**config.mk**
```make
export PLATFORM = ihp-sg13g2
export DESIGN_NAME = io_port_unit_flat
export DESIGN_NICKNAME = d
export VERILOG_FILES = /design/src/rtl/io_port_unit_pkg.sv /design/src/rtl/io_port_unit_if.sv /design/src/rtl/io_out_fifo.sv /design/src/rtl/io_port_unit.sv /design/src/flat_wrapper.sv
export SDC_FILE = /design/constraint.sdc
export NUM_CORES = 1
export LEC_CHECK = 0
export BUFFER_PORTS_ARGS = -buffer_cell sg13g2_buf_2
export CORE_UTILIZATION = 60
export CTS_CLUSTER_DIAMETER = 200
export DETAILED_ROUTE_END_ITERATION = 12
export GPL_TIMING_DRIVEN = 0
export PLACE_DENSITY = 0.87
export SLEW_MARGIN = 20
export SYNTH_ARGS = -nofsm -noshare
export SYNTH_HDL_FRONTEND = slang
export SYNTH_SLANG_ARGS = --single-unit
```
**constraint.sdc**
```tcl
create_clock -name CLK -period 2.9 [get_ports CLK]
set_input_delay 0.87 -clock CLK [delete_from_list [all_inputs] [get_ports CLK]]
set_output_delay 0.87 -clock CLK [all_outputs]
set_load 0.02 [all_outputs]
```
**src/rtl/io_port_unit_pkg.sv**
```systemverilog
// Shared definitions for the CPU I/O port unit.
// Word width, FIFO depth, holding-register states and MemtoReg select codes.
package io_port_unit_pkg;

    localparam int IO_DATA_W    = 16;
    localparam int IO_OUT_DEPTH = 4;

    // Input holding register state.
    typedef enum logic {
        H_EMPTY = 1'b0,
        H_FULL  = 1'b1
    } hold_state_t;

    // MemtoReg select codes used by the datapath write-back mux.
    typedef enum logic [1:0] {
        MTR_MEM = 2'b00,
        MTR_ALU = 2'b01,
        MTR_IO  = 2'b10
    } memtoreg_t;

endpackage

```
**src/rtl/io_port_unit_if.sv**
```systemverilog
// External device side of the I/O port unit: one valid/ready output
// stream (unit -> sink) and one valid/ready input stream (source -> unit).
//   out_valid/out_data/out_ready : output stream
//   in_valid/in_data/in_ready    : input stream
// master : the I/O port unit
// slave  : the external devices
interface io_port_unit_if #(
    parameter int DATA_W = io_port_unit_pkg::IO_DATA_W
);

    logic              out_valid;
    logic [DATA_W-1:0] out_data;
    logic              out_ready;

    logic              in_valid;
    logic [DATA_W-1:0] in_data;
    logic              in_ready;

    modport master (
        output out_valid,
        output out_data,
        input  out_ready,
        input  in_valid,
        input  in_data,
        output in_ready
    );

    modport slave (
        input  out_valid,
        input  out_data,
        output out_ready,
        output in_valid,
        output in_data,
        input  in_ready
    );

endinterface

```
**src/rtl/io_out_fifo.sv**
```systemverilog
// Output FIFO for the I/O port unit; a write while full is dropped unless
// a pop frees a slot in the same cycle.
// Ports:
//   clk, rst_n        : clock, async active-low reset
//   wr_en, wr_data    : write request and word
//   rd_ready          : sink accepts head this cycle
//   rd_valid, rd_data : head valid and head word (0 when empty)
//   count             : occupancy 0..DEPTH
//   drop              : write rejected this cycle (full, no pop)
module io_out_fifo #(
    parameter int DATA_W = 16,
    parameter int DEPTH  = 4
) (
    input  logic                     clk,
    input  logic                     rst_n,
    input  logic                     wr_en,
    input  logic [DATA_W-1:0]        wr_data,
    input  logic                     rd_ready,
    output logic                     rd_valid,
    output logic [DATA_W-1:0]        rd_data,
    output logic [$clog2(DEPTH):0]   count,
    output logic                     drop
);

    localparam int PTR_W = $clog2(DEPTH);
    localparam int CNT_W = PTR_W + 1;

    logic [DATA_W-1:0] mem [DEPTH];
    logic [PTR_W-1:0]  wr_ptr;
    logic [PTR_W-1:0]  rd_ptr;

    logic full;
    logic empty;
    logic push;
    logic pop;

    assign full  = (count == CNT_W'(DEPTH));
    assign empty = (count == '0);

    assign pop  = rd_valid & rd_ready;
    // A pop in the same cycle frees the head slot, so a full FIFO
    // can still accept the new word.
    assign push = wr_en & (~full | pop);
    assign drop = wr_en & full & ~pop;

    assign rd_valid = ~empty;
    assign rd_data  = empty ? '0 : mem[rd_ptr];

    always_ff @(posedge clk or negedge rst_n) begin
        if (!rst_n) begin
            wr_ptr <= '0;
            rd_ptr <= '0;
            count  <= '0;
            for (int i = 0; i < DEPTH; i++) begin
                mem[i] <= '0;
            end
        end else begin
            if (push) begin
                mem[wr_ptr] <= wr_data;
                wr_ptr      <= wr_ptr + 1'b1;
            end
            if (pop) begin
                rd_ptr <= rd_ptr + 1'b1;
            end
            if (push && !pop) begin
                count <= count + 1'b1;
            end else if (pop && !push) begin
                count <= count - 1'b1;
            end
        end
    end

endmodule

```
**src/rtl/io_port_unit.sv**
```systemverilog
// I/O stage of the 16-bit multicycle CPU: output FIFO fed by OutputWrite,
// 1-entry input holding register feeding MemtoReg input 2, sticky flags.
// Ports:
//   CLK, Reset          : clock, async active-low reset
//   OutputWrite,OutData : push request and word from the control path
//   InRead              : consume the held input word this cycle
//   InData              : held input word to the write-back mux
//   StatusClr           : clear both sticky flags
//   out_overflow        : sticky, OutputWrite dropped on a full FIFO
//   in_underflow        : sticky, InRead with holding register empty
//   out_count           : output FIFO occupancy
//   ext                 : external device valid/ready streams
module io_port_unit
    import io_port_unit_pkg::*;
#(
    parameter int DATA_W    = IO_DATA_W,
    parameter int OUT_DEPTH = IO_OUT_DEPTH
) (
    input  logic                       CLK,
    input  logic                       Reset,
    input  logic                       OutputWrite,
    input  logic [DATA_W-1:0]          OutData,
    input  logic                       InRead,
    output logic [DATA_W-1:0]          InData,
    input  logic                       StatusClr,
    output logic                       out_overflow,
    output logic                       in_underflow,
    output logic [$clog2(OUT_DEPTH):0] out_count,
    io_port_unit_if.master             ext
);

    logic fifo_drop;

    io_out_fifo #(
        .DATA_W (DATA_W),
        .DEPTH  (OUT_DEPTH)
    ) u_out_fifo (
        .clk      (CLK),
        .rst_n    (Reset),
        .wr_en    (OutputWrite),
        .wr_data  (OutData),
        .rd_ready (ext.out_ready),
        .rd_valid (ext.out_valid),
        .rd_data  (ext.out_data),
        .count    (out_count),
        .drop     (fifo_drop)
    );

    hold_state_t       state;
    hold_state_t       state_nxt;
    logic [DATA_W-1:0] hold_data;
    logic              capture;
    logic              underflow_evt;

    always_ff @(posedge CLK or negedge Reset) begin
        if (!Reset) begin
            state <= H_EMPTY;
        end else begin
            state <= state_nxt;
        end
    end

    // While full, a read frees the register but the word offered in that
    // same cycle is not taken: in_ready was low, so the source re-presents.
    always_comb begin
        state_nxt = state;
        capture   = 1'b0;
        unique case (state)
            H_EMPTY: begin
                if (ext.in_valid) begin
                    capture   = 1'b1;
                    state_nxt = H_FULL;
                end
            end
            H_FULL: begin
                if (InRead) begin
                    state_nxt = H_EMPTY;
                end
            end
            default: begin
                state_nxt = H_EMPTY;
            end
        endcase
    end

    always_ff @(posedge CLK or negedge Reset) begin
        if (!Reset) begin
            hold_data <= '0;
        end else if (capture) begin
            hold_data <= ext.in_data;
        end
    end

    assign ext.in_ready = (state == H_EMPTY);
    // Register output: the read sees the word held before this edge.
    assign InData       = hold_data;

    assign underflow_evt = InRead & (state == H_EMPTY);

    // A set event beats a simultaneous clear.
    always_ff @(posedge CLK or negedge Reset) begin
        if (!Reset) begin
            out_overflow <= 1'b0;
            in_underflow <= 1'b0;
        end else begin
            out_overflow <= fifo_drop | (out_overflow & ~StatusClr);
            in_underflow <= underflow_evt | (in_underflow & ~StatusClr);
        end
    end

endmodule

```
**src/flat_wrapper.sv**
```systemverilog
// flat-port wrapper written by rule: the top's interface ports become plain ports
module io_port_unit_flat import io_port_unit_pkg::*;
#(
    parameter int DATA_W    = IO_DATA_W,
    parameter int OUT_DEPTH = IO_OUT_DEPTH
)
  (CLK, Reset, OutputWrite, OutData, InRead, InData, StatusClr, out_overflow, in_underflow, out_count, ext_out_valid, ext_out_data, ext_out_ready, ext_in_valid, ext_in_data, ext_in_ready);
  io_port_unit_if #(.DATA_W(DATA_W)) ext_i ();
  input  logic CLK;
  input  logic Reset;
  input  logic OutputWrite;
  input  logic [DATA_W-1:0] OutData;
  input  logic InRead;
  output logic [DATA_W-1:0] InData;
  input  logic StatusClr;
  output logic out_overflow;
  output logic in_underflow;
  output logic [$clog2(OUT_DEPTH):0] out_count;
  output wire logic [$bits(ext_i.out_valid)-1:0] ext_out_valid;
  output wire logic [$bits(ext_i.out_data)-1:0] ext_out_data;
  input wire logic [$bits(ext_i.out_ready)-1:0] ext_out_ready;
  input wire logic [$bits(ext_i.in_valid)-1:0] ext_in_valid;
  input wire logic [$bits(ext_i.in_data)-1:0] ext_in_data;
  output wire logic [$bits(ext_i.in_ready)-1:0] ext_in_ready;
  assign ext_out_valid = ext_i.out_valid;
  assign ext_out_data = ext_i.out_data;
  assign ext_i.out_ready = ext_out_ready;
  assign ext_i.in_valid = ext_in_valid;
  assign ext_i.in_data = ext_in_data;
  assign ext_in_ready = ext_i.in_ready;
  io_port_unit #(.DATA_W(DATA_W), .OUT_DEPTH(OUT_DEPTH)) u_core (.CLK(CLK), .Reset(Reset), .OutputWrite(OutputWrite), .OutData(OutData), .InRead(InRead), .InData(InData), .StatusClr(StatusClr), .out_overflow(out_overflow), .in_underflow(in_underflow), .out_count(out_count), .ext(ext_i));
endmodule
```
Word level (Yosys, flattened, before mapping)
Index checks and enable logic that the tools add are counted.
{ "classes": {"add_sub_neg": 4, "order_cmp": 3, "n_eq_ne": 1, "n_mux": 13, "n_bitwise": 17, "reduce_logical": 7} }
{ "op_table": {"columns": ["operator", "count"], "rows": [
  ["$bwmux 64", 1],
  ["$mux 16", 4],
  ["$bmux 16 s2", 1],
  ["$demux 16 s2", 1],
  ["$and 1x1->1", 7],
  ["$ge 3x3->1 const B", 2],
  ["$mux 3", 2],
  ["$not 2->3", 2],
  ["$not 1->1", 5],
  ["$add 2x1->2 const B", 2],
  ["$add 3x1->3 const B", 1],
  ["$eq 3x3->1 const B", 1],
  ["$logic_and 1x1->1", 3],
  ["$logic_not 3->1", 1],
  ["$lt 3x1->1 const B", 1],
  ["$mux 1", 3],
  ["$or 1x1->1", 3],
  ["$sub 3x1->3 const B", 1],
  ["$logic_not 1->1", 2],
  ["$pmux 1 s2", 1],
  ["$reduce_bool 2->1", 1]
]} }
{ "totals": {"ff_bits": 90, "in_bits": 39} }

Longest topological paths before layout
Gate-level depths: netlist of run 1.
{ "depth": {"word_depth": 9, "mapped_depth": 7} }

By module
A second synthesis of run 1 with hierarchy kept.
{ "hier_totals": {"hier_cells": 266, "hier_area_um2": 7420.9} }
{ "modules_own_cells": {"columns": ["mod", "instances", "cells_per_inst", "area_per_inst_um2", "seq_area_each_um2"], "rows": [
  ["io_out_fifo", 1, 221, 6045.5, 3478.2],
  ["io_port_unit", 1, 45, 1375.3, 930.8]
]} }

Least setup slack after synthesis of run 1
No wires, ideal clock.
{ "synth_path": {"kind": "reg-to-output", "from": "register u_core.u_out_fifo.rd_ptr[0]", "to": "output port ext_out_data[0]", "arrival_time_ns": 0.837, "required_time_ns": 2.030, "slack_ns": 1.193, "path_stages_with_launch": 5, "path_buffers": 2, "path_cell_list": "dfrbpq_1 -> buf_4 -> buf_4 -> mux4_1 -> nor2b_1"} }
{ "synth_via": {"elab_chain_cells": 5} }
{ "synth_lines": {"columns": ["element", "line_no", "source"], "rows": [
  ["from (decl)", "io_out_fifo.sv:30", "logic [PTR_W-1:0] rd_ptr;"],
  ["from (signal assigned)", "io_out_fifo.sv:63", "rd_ptr <= rd_ptr + 1'b1;"],
  ["$not 2->3 (implied by the code)", "io_out_fifo.sv:47", "assign rd_data = empty ? '0 : mem[rd_ptr];"],
  ["$bmux 16 s2", "io_out_fifo.sv:47", null],
  ["$mux 16 (implied by the code) (2 in a row)", "io_out_fifo.sv:47", null],
  ["$mux 16", "io_out_fifo.sv:47", null],
  ["to (decl)", "flat_wrapper.sv:20", "output wire logic [$bits(ext_i.out_data)-1:0] ext_out_data;"]
]} }
Every way passes these cells. The select of a mux whose other input is x is not followed.

Worst setup path in the final report of run 1
{ "layout_path": {"from": "register u_core.u_out_fifo.rd_ptr[0]", "to": "output port ext_out_data[6]"} }
Same word-level chain as after synthesis.

==> impl_summary.log, run 1 <==
INFO  metric avgRoutedWirePerCell = 32.6 um
INFO  metric dpl.hpwl = 9510 um
INFO  metric globalRouteTotalUtil = 8.65%
INFO  metric hold_slack = 299 ps
INFO  metric critPathArrivalTime = 1850 ps
INFO  metric grt_antenna_before_repair = 0
INFO  metric fp-row-count = 29
INFO  metric fillers = 502
INFO  metric post-synth-top-count-cell = sg13g2_dfrbpq_1
INFO  metric clkLatencyLatePin = 340 ps
INFO  metric post_route_cells_drive_above_1_share = 31.0%
INFO  metric drt_drc_violations_left = 0
INFO  metric netlist_top_cells_count = sg13g2_dfrbpq_1, sg13g2_mux2_1, sg13g2_nor2b_1, sg13g2_mux4_1, sg13g2_buf_8
INFO  metric synth-seq-cells = 90
INFO  metric slew_viol_final = 0
INFO  metric syn-instance-count = 268
INFO  metric synthDistinctLibCells = 33
INFO  metric buffers_from_clock_root_to_sink_at_most = 2
INFO  metric violations = max-fanout violations
INFO  metric power-per-cell-area = 573 nW/um2
INFO  metric portBuffers = 76
INFO  metric slew_headroom = 84.7%
INFO  metric grt_remaining_overflow = 0
INFO  metric outcome = finished with violations
INFO  metric yosysSeqAreaShare = 59.4%
INFO  metric core-area = 12200 um2
INFO  metric p_total = 5.00 mW
INFO  metric synth_nets = 307
INFO  metric hold_depth = 2
INFO  metric postRouteWirelength = 12800 um
INFO  metric r2r_cells = 6
INFO  metric critPathRequiredTime = 2030 ps
INFO  metric num_vias = 2504
INFO  metric number_of_max_fanout_violations_in_the_final_report = 1
INFO  metric fin_worst_skew = 7.16 ps
INFO  metric syn_area_per_cell = 27.7 um2
INFO  metric cts-buffers-inserted = 17
INFO  metric route.layer.metal2.wl = 7010 um
INFO  metric routed-wl-metal3 = 5600 um
INFO  metric clockRootBuffer = sg13g2_buf_4
INFO  metric crit_slowest_cell = sg13g2_buf_1
INFO  metric floorplan.die.width = 146 um
INFO  metric num_io_pins = 78
INFO  metric grt_start_max_net_pins = 17
INFO  metric multiInputGateArea = 2680 um2
INFO  metric die_area = 21400 um2
INFO  metric drt_first_iter_violations = 151
INFO  metric fin_nets = 429
INFO  metric synth.yosys.warnings = 1
INFO  metric netlist.area_leader.share = 59.4%
INFO  metric finalWeightedCongestion = 0.542
INFO  metric hold_path_class = reg -> reg
INFO  metric routed_via_density = 6.36
INFO  metric crit_path_end_kind = output pin
INFO  metric setup.worst_path.start_class = flop
INFO  metric wl_metal4 = 236 um
INFO  metric ir_worst_vdd = 4.75 mV
INFO  metric setup_viol = 0
INFO  metric fmaxAchievable = 367 MHz
INFO  metric antenna_cells_inserted = 0
INFO  metric number_of_clock_sinks = 90
INFO  metric finalHoldViolCount = 0
INFO  metric grt_first_pass_wirelength = 20000 um
INFO  metric worst-setup-path-type = reg -> out
INFO  metric crit_chain = buf_4, buf_1, buf_4, buf_2, mux4_1, nor2b_1, buf_2
INFO  metric placedCellCount = 371
INFO  metric number_of_global_route_vias_before_repair = 2868
INFO  metric critical_path.max_stage_delay = 320 ps
INFO  metric regArea = 4410 um2
INFO  metric syn-cell-area = 7430 um2
INFO  metric well_tap_count = 0
INFO  metric final_antenna_net_count = 0
INFO  metric critPathMaxFanout = 8
INFO  metric cpLargestDelayFamily = buffers and inverters
INFO  metric worstSetupPathDepth = 7
INFO  metric ys_dominant_reg_cell = sg13g2_dfrbpq_1
INFO  metric fin_crit_sh = 93.9%
INFO  metric worstPathBufferInverterCount = 5
INFO  metric tritoncts = built
INFO  metric finalCriticalPeriod = 2720 ps
INFO  metric dieHeight = 146 um
INFO  metric stdcell_count = 394
INFO  metric drt_pre_antenna_iters = 5
INFO  metric postLayoutCoreUtil = 71.9%
INFO  metric worst_slew_pin_slew = 383 ps
INFO  metric leakage = 285 nW
INFO  metric max_cap_violations = 0
INFO  metric cts_max_level = 4
INFO  metric area_delta_synth_final = 17.7%
INFO  metric synthDominantAreaCellType = sg13g2_dfrbpq_1
INFO  metric cts.repair_timing.setup_buffer_count = 0
INFO  metric cts_resized = 1
INFO  metric final.setup.tns = 0 ps
INFO  metric path_clk_slew = 40 ps
INFO  metric postCtsHoldBufs = 0
INFO  metric area_contributors_post_synth = sg13g2_dfrbpq_1, sg13g2_mux2_1, sg13g2_mux4_1, sg13g2_nor2b_1, sg13g2_buf_8
INFO  metric initial_utilization = 61.1%
INFO  metric rsz0062_at_grt = no
-- area by class of cell --
cell class | instances | area share (%)
buffer | 17 | 3.53
clock buffer | 17 | 4.49
clock inverter | 6 | 0.374
inverter | 5 | 0.374
multi-input combinational | 156 | 30.6
sequential | 90 | 50.5
timing repair buffer | 103 | 10.2
-- worst reg2reg max path: cells and delay by family, from the launching register on --
| family | cells | stage delay, ps |
|---|---|---|
| buffers and inverters | 4 | 860 |
| XOR/XNOR | 1 | 110 |
| flip-flops | 1 | 170 |
| AND/OR/NAND/NOR | 1 | 140 |
-- placed cells by master (no fill, tap or decap), types with 2 or more instances in the layout --
cell type / Yosys / routed
sg13g2_nor2b_1: 20 / 20
sg13g2_nor2_1: 3 / 3
sg13g2_dfrbpq_1: 90 / 90
sg13g2_nor3_1: 3 / 3
sg13g2_buf_1: 3 / 29
sg13g2_buf_8: 7 / 23
sg13g2_nand2b_1: 3 / 3
sg13g2_xor2_1: 2 / 2
sg13g2_o21ai_1: 4 / 4
sg13g2_nand2_2: 2 / 2
sg13g2_buf_4: 4 / 5
sg13g2_mux4_1: 16 / 16
sg13g2_a21oi_1: 2 / 2
sg13g2_buf_2: 2 / 79
sg13g2_xnor2_1: 3 / 3
sg13g2_nand3_1: 3 / 3
sg13g2_nand2_1: 4 / 4
sg13g2_mux2_2: 6 / 6
sg13g2_inv_1: 4 / 10
sg13g2_mux2_1: 74 / 74
-- final timing paths --
kind                                        startpoint                     endpoint  slack (ps)
setup / recovery           u_core.u_out_fifo.rd_ptr[0]              ext_out_data[6]         180
hold / removal                     u_core.in_underflow          u_core.in_underflow         300
setup reg to reg           u_core.u_out_fifo.rd_ptr[0]  u_core.u_out_fifo.rd_ptr[1]        1490
hold reg to reg                    u_core.in_underflow          u_core.in_underflow         300
max in group asynchronous                        Reset             u_core.InData[2]        1270
min in group asynchronous                        Reset    u_core.u_out_fifo.mem[37]         890
-- sequential cells by signal, summed over array words and instances, names as in the netlist --
| register | count |
|---|---|
| u_core.InData | 16 |
| u_core.u_out_fifo.wr_ptr | 2 |
| u_core.in_underflow | 1 |
| u_core.u_out_fifo.mem | 64 |
| u_core.state | 1 |
| u_core.u_out_fifo.rd_ptr | 2 |
| u_core.out_overflow | 1 |
| u_core.u_out_fifo.count | 3 |
-- cell families after synthesis --
kind of cell	Yosys count	share of synthesized area [%]
AND/OR/NAND/NOR	46	5.91
XOR/XNOR	5	0.977
AO/OA/AOI/OAI	9	1.25
multiplexers	96	27.9
buffers and inverters	22	4.59
flip-flops	90	59.4
-- per-layer routing --
metal / up-vias / GRT usage, % / share of wire, %
Metal1: 1301 / - / -
Metal2: 1174 / 22.9 / 55
Metal3: 29 / 12.8 / 44
Metal4: 0 / 0.151 / 1.8
Metal5: - / 0 / 0
-- per-stage QoR --
stage | area (um2) | worst slack [ps]
after floorplan | 7430 | 1190
after global placement | 8120 | 719
after detailed placement | 8310 | 363
after CTS | 8740 | 155
after global routing | 8740 | 52.4
final | 8740 | 177
-- report_power, final --
group	switching, mW	internal (mW)
Sequential	0.197	2.42
Clock	0.311	0.423
Combinational	0.677	0.979
Note: power is estimated with default switching activity, not from simulation.
==> run 2: changes to the inputs <==
--- a/config.mk
+++ b/config.mk
@@ -5,12 +5,14 @@
 export SDC_FILE = /design/constraint.sdc
 export NUM_CORES = 1
 export LEC_CHECK = 0
-export BUFFER_PORTS_ARGS = -buffer_cell sg13g2_buf_2
-export CORE_UTILIZATION = 60
+export CELL_PAD_IN_SITES_DETAIL_PLACEMENT = 1
+export CELL_PAD_IN_SITES_GLOBAL_PLACEMENT = 1
+export CORE_UTILIZATION = 56
 export CTS_CLUSTER_DIAMETER = 200
 export DETAILED_ROUTE_END_ITERATION = 12
+export DONT_BUFFER_PORTS = 1
 export GPL_TIMING_DRIVEN = 0
-export PLACE_DENSITY = 0.87
+export PLACE_DENSITY_LB_ADDON = 0.1
 export SLEW_MARGIN = 20
 export SYNTH_ARGS = -nofsm -noshare
 export SYNTH_HDL_FRONTEND = slang
==> impl_summary.log, run 2 (synthesis gave the netlist of run 1 again) <==
INFO  metric drt_pre_antenna_iters = 4
INFO  metric clockRootBuffer = sg13g2_buf_4
INFO  metric finalWeightedCongestion = 0.476
INFO  metric path_clk_slew = 40 ps
INFO  metric tritoncts = built
INFO  metric grt_antenna_before_repair = 0
INFO  metric post_dp_cell_area = 7510 um2
INFO  metric dieHeight = 150 um
INFO  metric max_cap_violations = 0
INFO  metric postRouteWirelength = 11700 um
INFO  metric core-area = 13000 um2
INFO  metric fmaxAchievable = 372 MHz
INFO  metric critPathArrivalTime = 1820 ps
INFO  metric largest_register_ff_count = 64
INFO  metric rsz0062_at_grt = no
INFO  metric postLayoutCoreUtil = 61.0%
INFO  metric most-common-layout-cells = sg13g2_dfrbpq_1, sg13g2_mux2_1, sg13g2_buf_8
INFO  metric initial_utilization = 57.1%
INFO  metric final_common_cell = sg13g2_dfrbpq_1
INFO  metric slew_viol_final = 0
INFO  metric final.setup.tns = 0 ps
INFO  metric slew_headroom = 84.4%
INFO  metric layout.cell_area.non_filler = 7930 um2
INFO  metric area_delta_synth_final = 6.82%
INFO  metric number_of_max_fanout_violations_in_the_final_report = 1
INFO  metric hold_path_class = reg -> reg
INFO  metric drt_first_iter_violations = 61
INFO  metric min-delay-start = u_core.u_out_fifo.mem[55]
INFO  metric num_vias = 2177
INFO  metric cts_max_level = 4
INFO  metric setup_viol = 0
INFO  metric drt_drc_violations_left = 0
INFO  metric globalRouteTotalUtil = 7.38%
INFO  metric number_of_global_route_vias_before_repair = 2510
INFO  metric floorplan.die.width = 150 um
INFO  metric postCtsHoldBufs = 0
INFO  metric avgRoutedWirePerCell = 38.9 um
INFO  metric worst_setup_path_startpoint = u_core.u_out_fifo.rd_ptr[0]
INFO  metric post_route_cells_drive_above_1_share = 15.2%
INFO  metric fin_nets = 337
INFO  metric crit_path_end_kind = output pin
INFO  metric buffers_from_clock_root_to_sink_at_most = 2
INFO  metric r2r-start = u_core.u_out_fifo.count[1]
INFO  metric top_register = u_core.u_out_fifo.mem
INFO  metric outcome = finished with violations
INFO  metric placedCellCount = 279
INFO  metric final_antenna_net_count = 0
INFO  metric setup.worst_path.start_class = flop
INFO  metric well_tap_count = 0
INFO  metric fp-row-count = 30
INFO  metric worst_slew_pin_slew = 392 ps
INFO  metric cts-buffers-inserted = 17
INFO  metric finalCriticalPeriod = 2690 ps
INFO  metric routed_via_density = 7.21
INFO  metric num_io_pins = 78
INFO  metric clkLatencyLatePin = 330 ps
INFO  metric fin_crit_sh = 92.8%
INFO  metric dpl.hpwl = 8420 um
INFO  metric grt_start_max_net_pins = 91
INFO  metric ir_worst_vdd = 4.85 mV
INFO  metric critPathRequiredTime = 2030 ps
INFO  metric grt_first_pass_wirelength = 18100 um
INFO  metric grt_remaining_overflow = 0
INFO  metric stdcell_count = 302
INFO  metric power-per-cell-area = 600 nW/um2
INFO  metric finalHoldViolCount = 0
INFO  metric portBuffers = 0
INFO  metric worst-setup-path-type = reg -> out
INFO  metric fin_worst_skew = 2.52 ps
INFO  metric antenna_cells_inserted = 0
INFO  metric critPathMaxFanout = 8
INFO  metric die_area = 22500 um2
INFO  metric number_of_clock_sinks = 90
INFO  metric violations = max-fanout violations
INFO  metric leakage = 361 nW
## run 2: changes by cell type in the layout (fill, tap and decap cells not counted)
cell	previous run	this run
sg13g2_buf_2	79	3
sg13g2_buf_1	29	13
## run 2: per-layer routing
layer   global-route usage (%)  share of wire [%]  up-vias  routed length, um
Metal3                    12.1                 45        6               5230
Metal1                       -                  -     1118                  -
Metal5                       0                  0        -                  0
Metal2                    18.1                 55     1053               6490
Metal4                       0               0.13        0                 15
## run 2: worst paths after layout
check | to | slack (ps) | depth (start not counted)
setup / recovery | ext_out_data[4] | 210 | 6
hold / removal | u_core.u_out_fifo.mem[55] | 320 | 1
setup reg to reg | u_core.u_out_fifo.mem[17] | 1420 | 7
hold reg to reg | u_core.u_out_fifo.mem[55] | 320 | 1
max in group asynchronous | u_core.u_out_fifo.mem[13] | 2180 | 0
min in group asynchronous | u_core.u_out_fifo.mem[34] | 640 | 0
## run 2: what timing repair did
action	4_1_cts	5_1_grt
setup endpoints to repair	0	6
resized for setup	0	1
setup buffers	0	0
## run 2: through the flow
stage	hold slack (ps)	power, mW	worst slack, ps
finish	318	4.76	210
global route	328	4.98	90.0
CTS	316	4.81	5.43
detailed placement	305	4.08	370
global placement	294	4.02	822
floorplan	281	3.78	1190
## run 2: cell type report
class | count | area, um2
Inverter | 5 | 32.7
Timing Repair Buffer | 11 | 81.6
Clock inverter | 6 | 32.7
Buffer | 17 | 308
Fill cell | 663 | 5080
Sequential cell | 90 | 4410
Clock buffer | 17 | 392
Multi-Input combinational cell | 156 | 2680
## run 2: power breakdown
group | internal (mW) | total [mW] | switching, mW
clock | 0.422 | 0.727 | 0.304
sequential | 2.42 | 2.66 | 0.239
combinational | 0.820 | 1.37 | 0.554
total | 3.66 | 4.76 | 1.10
## run 2: worst max-delay path, cell delays in order (launching register included)
cell and delay (ps):
sg13g2_dfrbpq_1 180, sg13g2_buf_4 100, sg13g2_buf_1 320, sg13g2_buf_4 230, sg13g2_buf_2 210, sg13g2_mux4_1 200, sg13g2_nor2b_1 250
==> run 3: changes to the inputs <==
--- a/config.mk
+++ b/config.mk
@@ -7,8 +7,7 @@
 export LEC_CHECK = 0
 export CELL_PAD_IN_SITES_DETAIL_PLACEMENT = 1
 export CELL_PAD_IN_SITES_GLOBAL_PLACEMENT = 1
-export CORE_UTILIZATION = 56
-export CTS_CLUSTER_DIAMETER = 200
+export CORE_UTILIZATION = 52
 export DETAILED_ROUTE_END_ITERATION = 12
 export DONT_BUFFER_PORTS = 1
 export GPL_TIMING_DRIVEN = 0
==> constraint.sdc (replaced) <==
create_clock -name CLK -period 2.8 [get_ports CLK]
set_input_delay 0.84 -clock CLK [delete_from_list [all_inputs] [get_ports CLK]]
set_output_delay 0.84 -clock CLK [all_outputs]
set_load 0.02 [all_outputs]
==> impl_summary.log, run 3 (synthesis gave the netlist of run 1 again) <==
INFO  metric outcome = finished with violations
INFO  metric violations = max-fanout violations
INFO  metric path_clk_slew = 40 ps
INFO  metric most-common-layout-cells = sg13g2_dfrbpq_1, sg13g2_mux2_1, sg13g2_buf_8
INFO  metric fp-row-count = 31
INFO  metric r2r-start = u_core.u_out_fifo.count[1]
INFO  metric number_of_max_fanout_violations_in_the_final_report = 1
INFO  metric final_antenna_net_count = 0
INFO  metric min_to = u_core.u_out_fifo.wr_ptr[1]
INFO  metric die_area = 23900 um2
INFO  metric crit_slowest_cell = sg13g2_buf_1
INFO  metric setup_viol = 0
INFO  metric number_of_clock_sinks = 90
INFO  metric r2r-end = u_core.u_out_fifo.mem[46]
INFO  metric pre_cts_ws = 273 ps
INFO  metric core-area = 13900 um2
INFO  metric crit_path_end_kind = output pin
INFO  metric grt_first_pass_wirelength = 18800 um
INFO  metric slew_headroom = 84.4%
INFO  metric critPathMaxFanout = 8
INFO  metric initial_utilization = 53.2%
INFO  metric stdcell_count = 302
INFO  metric worst_path_most_repeated_cell = sg13g2_buf_4
INFO  metric critical_path.max_stage_delay = 330 ps
INFO  metric critPathArrivalTime = 1800 ps
INFO  metric finalHoldViolCount = 0
INFO  metric cts_resized = 1
INFO  metric r2r_cells = 7
INFO  metric ir_worst_vdd = 4.40 mV
INFO  metric postCtsHoldBufs = 0
INFO  metric drt_first_iter_violations = 60
INFO  metric setup.worst_path.start_class = flop
INFO  metric drt_pre_antenna_iters = 4
INFO  metric routed_via_density = 7.17
INFO  metric rsz0062_at_grt = no
INFO  metric dieHeight = 155 um
INFO  metric grt_start_max_net_pins = 91
INFO  metric fin_crit_sh = 94.4%
INFO  metric fmaxAchievable = 378 MHz
INFO  metric num_io_pins = 78
INFO  metric finalWeightedCongestion = 0.483
INFO  metric routed-wl-metal3 = 5510 um
INFO  metric setup.reg_to_reg.worst_slack = 1310 ps
INFO  metric hold_depth = 1
INFO  metric worst_slew_pin_slew = 390 ps
INFO  metric fin_worst_skew = 7.32 ps
INFO  metric avgRoutedWirePerCell = 39.8 um
INFO  metric cts_max_level = 4
INFO  metric post_dp_cell_area = 7510 um2
INFO  metric layout_setup_ws = 158 ps
INFO  metric well_tap_count = 0
INFO  metric final.setup.tns = 0 ps
INFO  metric number_of_global_route_vias_before_repair = 2544
INFO  metric slew_viol_final = 0
INFO  metric worstPathBufferInverterCount = 4
INFO  metric drt_drc_violations_left = 0
INFO  metric cpLargestDelayFamily = buffers and inverters
INFO  metric clkLatencyLatePin = 330 ps
INFO  metric layout.cell_area.non_filler = 7930 um2
INFO  metric final_common_cell = sg13g2_dfrbpq_1
INFO  metric placedCellCount = 279
INFO  metric crit_chain = buf_4, buf_2, buf_4, buf_1, mux4_1, nor2b_1
INFO  metric cts-buffers-inserted = 17
INFO  metric grt_antenna_before_repair = 0
INFO  metric grt_remaining_overflow = 0
INFO  metric p_total = 4.93 mW
INFO  metric post_route_cells_drive_above_1_share = 15.2%
INFO  metric buffers_from_clock_root_to_sink_at_most = 2
INFO  metric min-delay-start = u_core.u_out_fifo.wr_ptr[1]
INFO  metric leakage = 419 nW
INFO  metric power-per-cell-area = 622 nW/um2
INFO  metric clockRootBuffer = sg13g2_buf_4
INFO  metric fin_nets = 337
INFO  metric hold_slack = 315 ps
INFO  metric num_vias = 2166
INFO  metric postRouteWirelength = 12000 um
INFO  metric antenna_cells_inserted = 0
INFO  metric tritoncts = built
INFO  metric cts.repair_timing.setup_buffer_count = 0
INFO  metric dpl.hpwl = 8430 um
INFO  metric hold_path_class = reg -> reg
INFO  metric globalRouteTotalUtil = 7.18%
INFO  metric finalCriticalPeriod = 2640 ps
INFO  metric portBuffers = 0
INFO  metric wl_metal4 = 22 um
INFO  metric top_register = u_core.u_out_fifo.mem
INFO  metric largest_register_ff_count = 64
INFO  metric postLayoutCoreUtil = 56.9%
INFO  metric critPathRequiredTime = 1960 ps
INFO  metric area_delta_synth_final = 6.82%
INFO  metric worst-setup-path-type = reg -> out
INFO  metric floorplan.die.width = 155 um
INFO  metric max_cap_violations = 0
INFO  metric route.layer.metal2.wl = 6490 um
-- run 3: cell counts in the layout (fill, tap and decap cells not counted) --
Identical to the previous run, type by type.
-- run 3: how the worst max path moves through the flow --
stage,startpoint,endpoint,slack (ps),depth (start not counted)
floorplan,u_core.u_out_fifo.rd_ptr[0],ext_out_data[0],1120,4
global placement,u_core.u_out_fifo.count[0],ext_out_data[15],720,4
detailed placement,u_core.u_out_fifo.rd_ptr[0],ext_out_data[2],270,6
CTS,u_core.u_out_fifo.rd_ptr[0],ext_out_data[2],100,6
global route,u_core.u_out_fifo.rd_ptr[0],ext_out_data[2],7,6
finish,u_core.u_out_fifo.rd_ptr[0],ext_out_data[6],160,6
-- run 3: layout make-up --
cell class | count | area (um2)
clock buffers | 17 | 392
plain buffers | 17 | 308
repair buffers | 11 | 81.6
multi-input cells | 156 | 2680
clock inverters | 6 | 32.7
flip-flops and latches | 90 | 4410
inverters | 5 | 32.7
fillers | 738 | 6020
-- run 3: where the power goes --
group          internal, mW  switching [mW]
combinational         0.849           0.577
clock                 0.437           0.318
sequential             2.51           0.247
-- run 3: routing by layer --
| layer | vias up | part of all wire [%] | track usage, % |
|---|---|---|---|
| Metal1 | 1117 | - | - |
| Metal5 | - | 0 | 0 |
| Metal4 | 0 | 0.18 | 0 |
| Metal2 | 1042 | 54 | 17.5 |
| Metal3 | 7 | 46 | 11.9 |
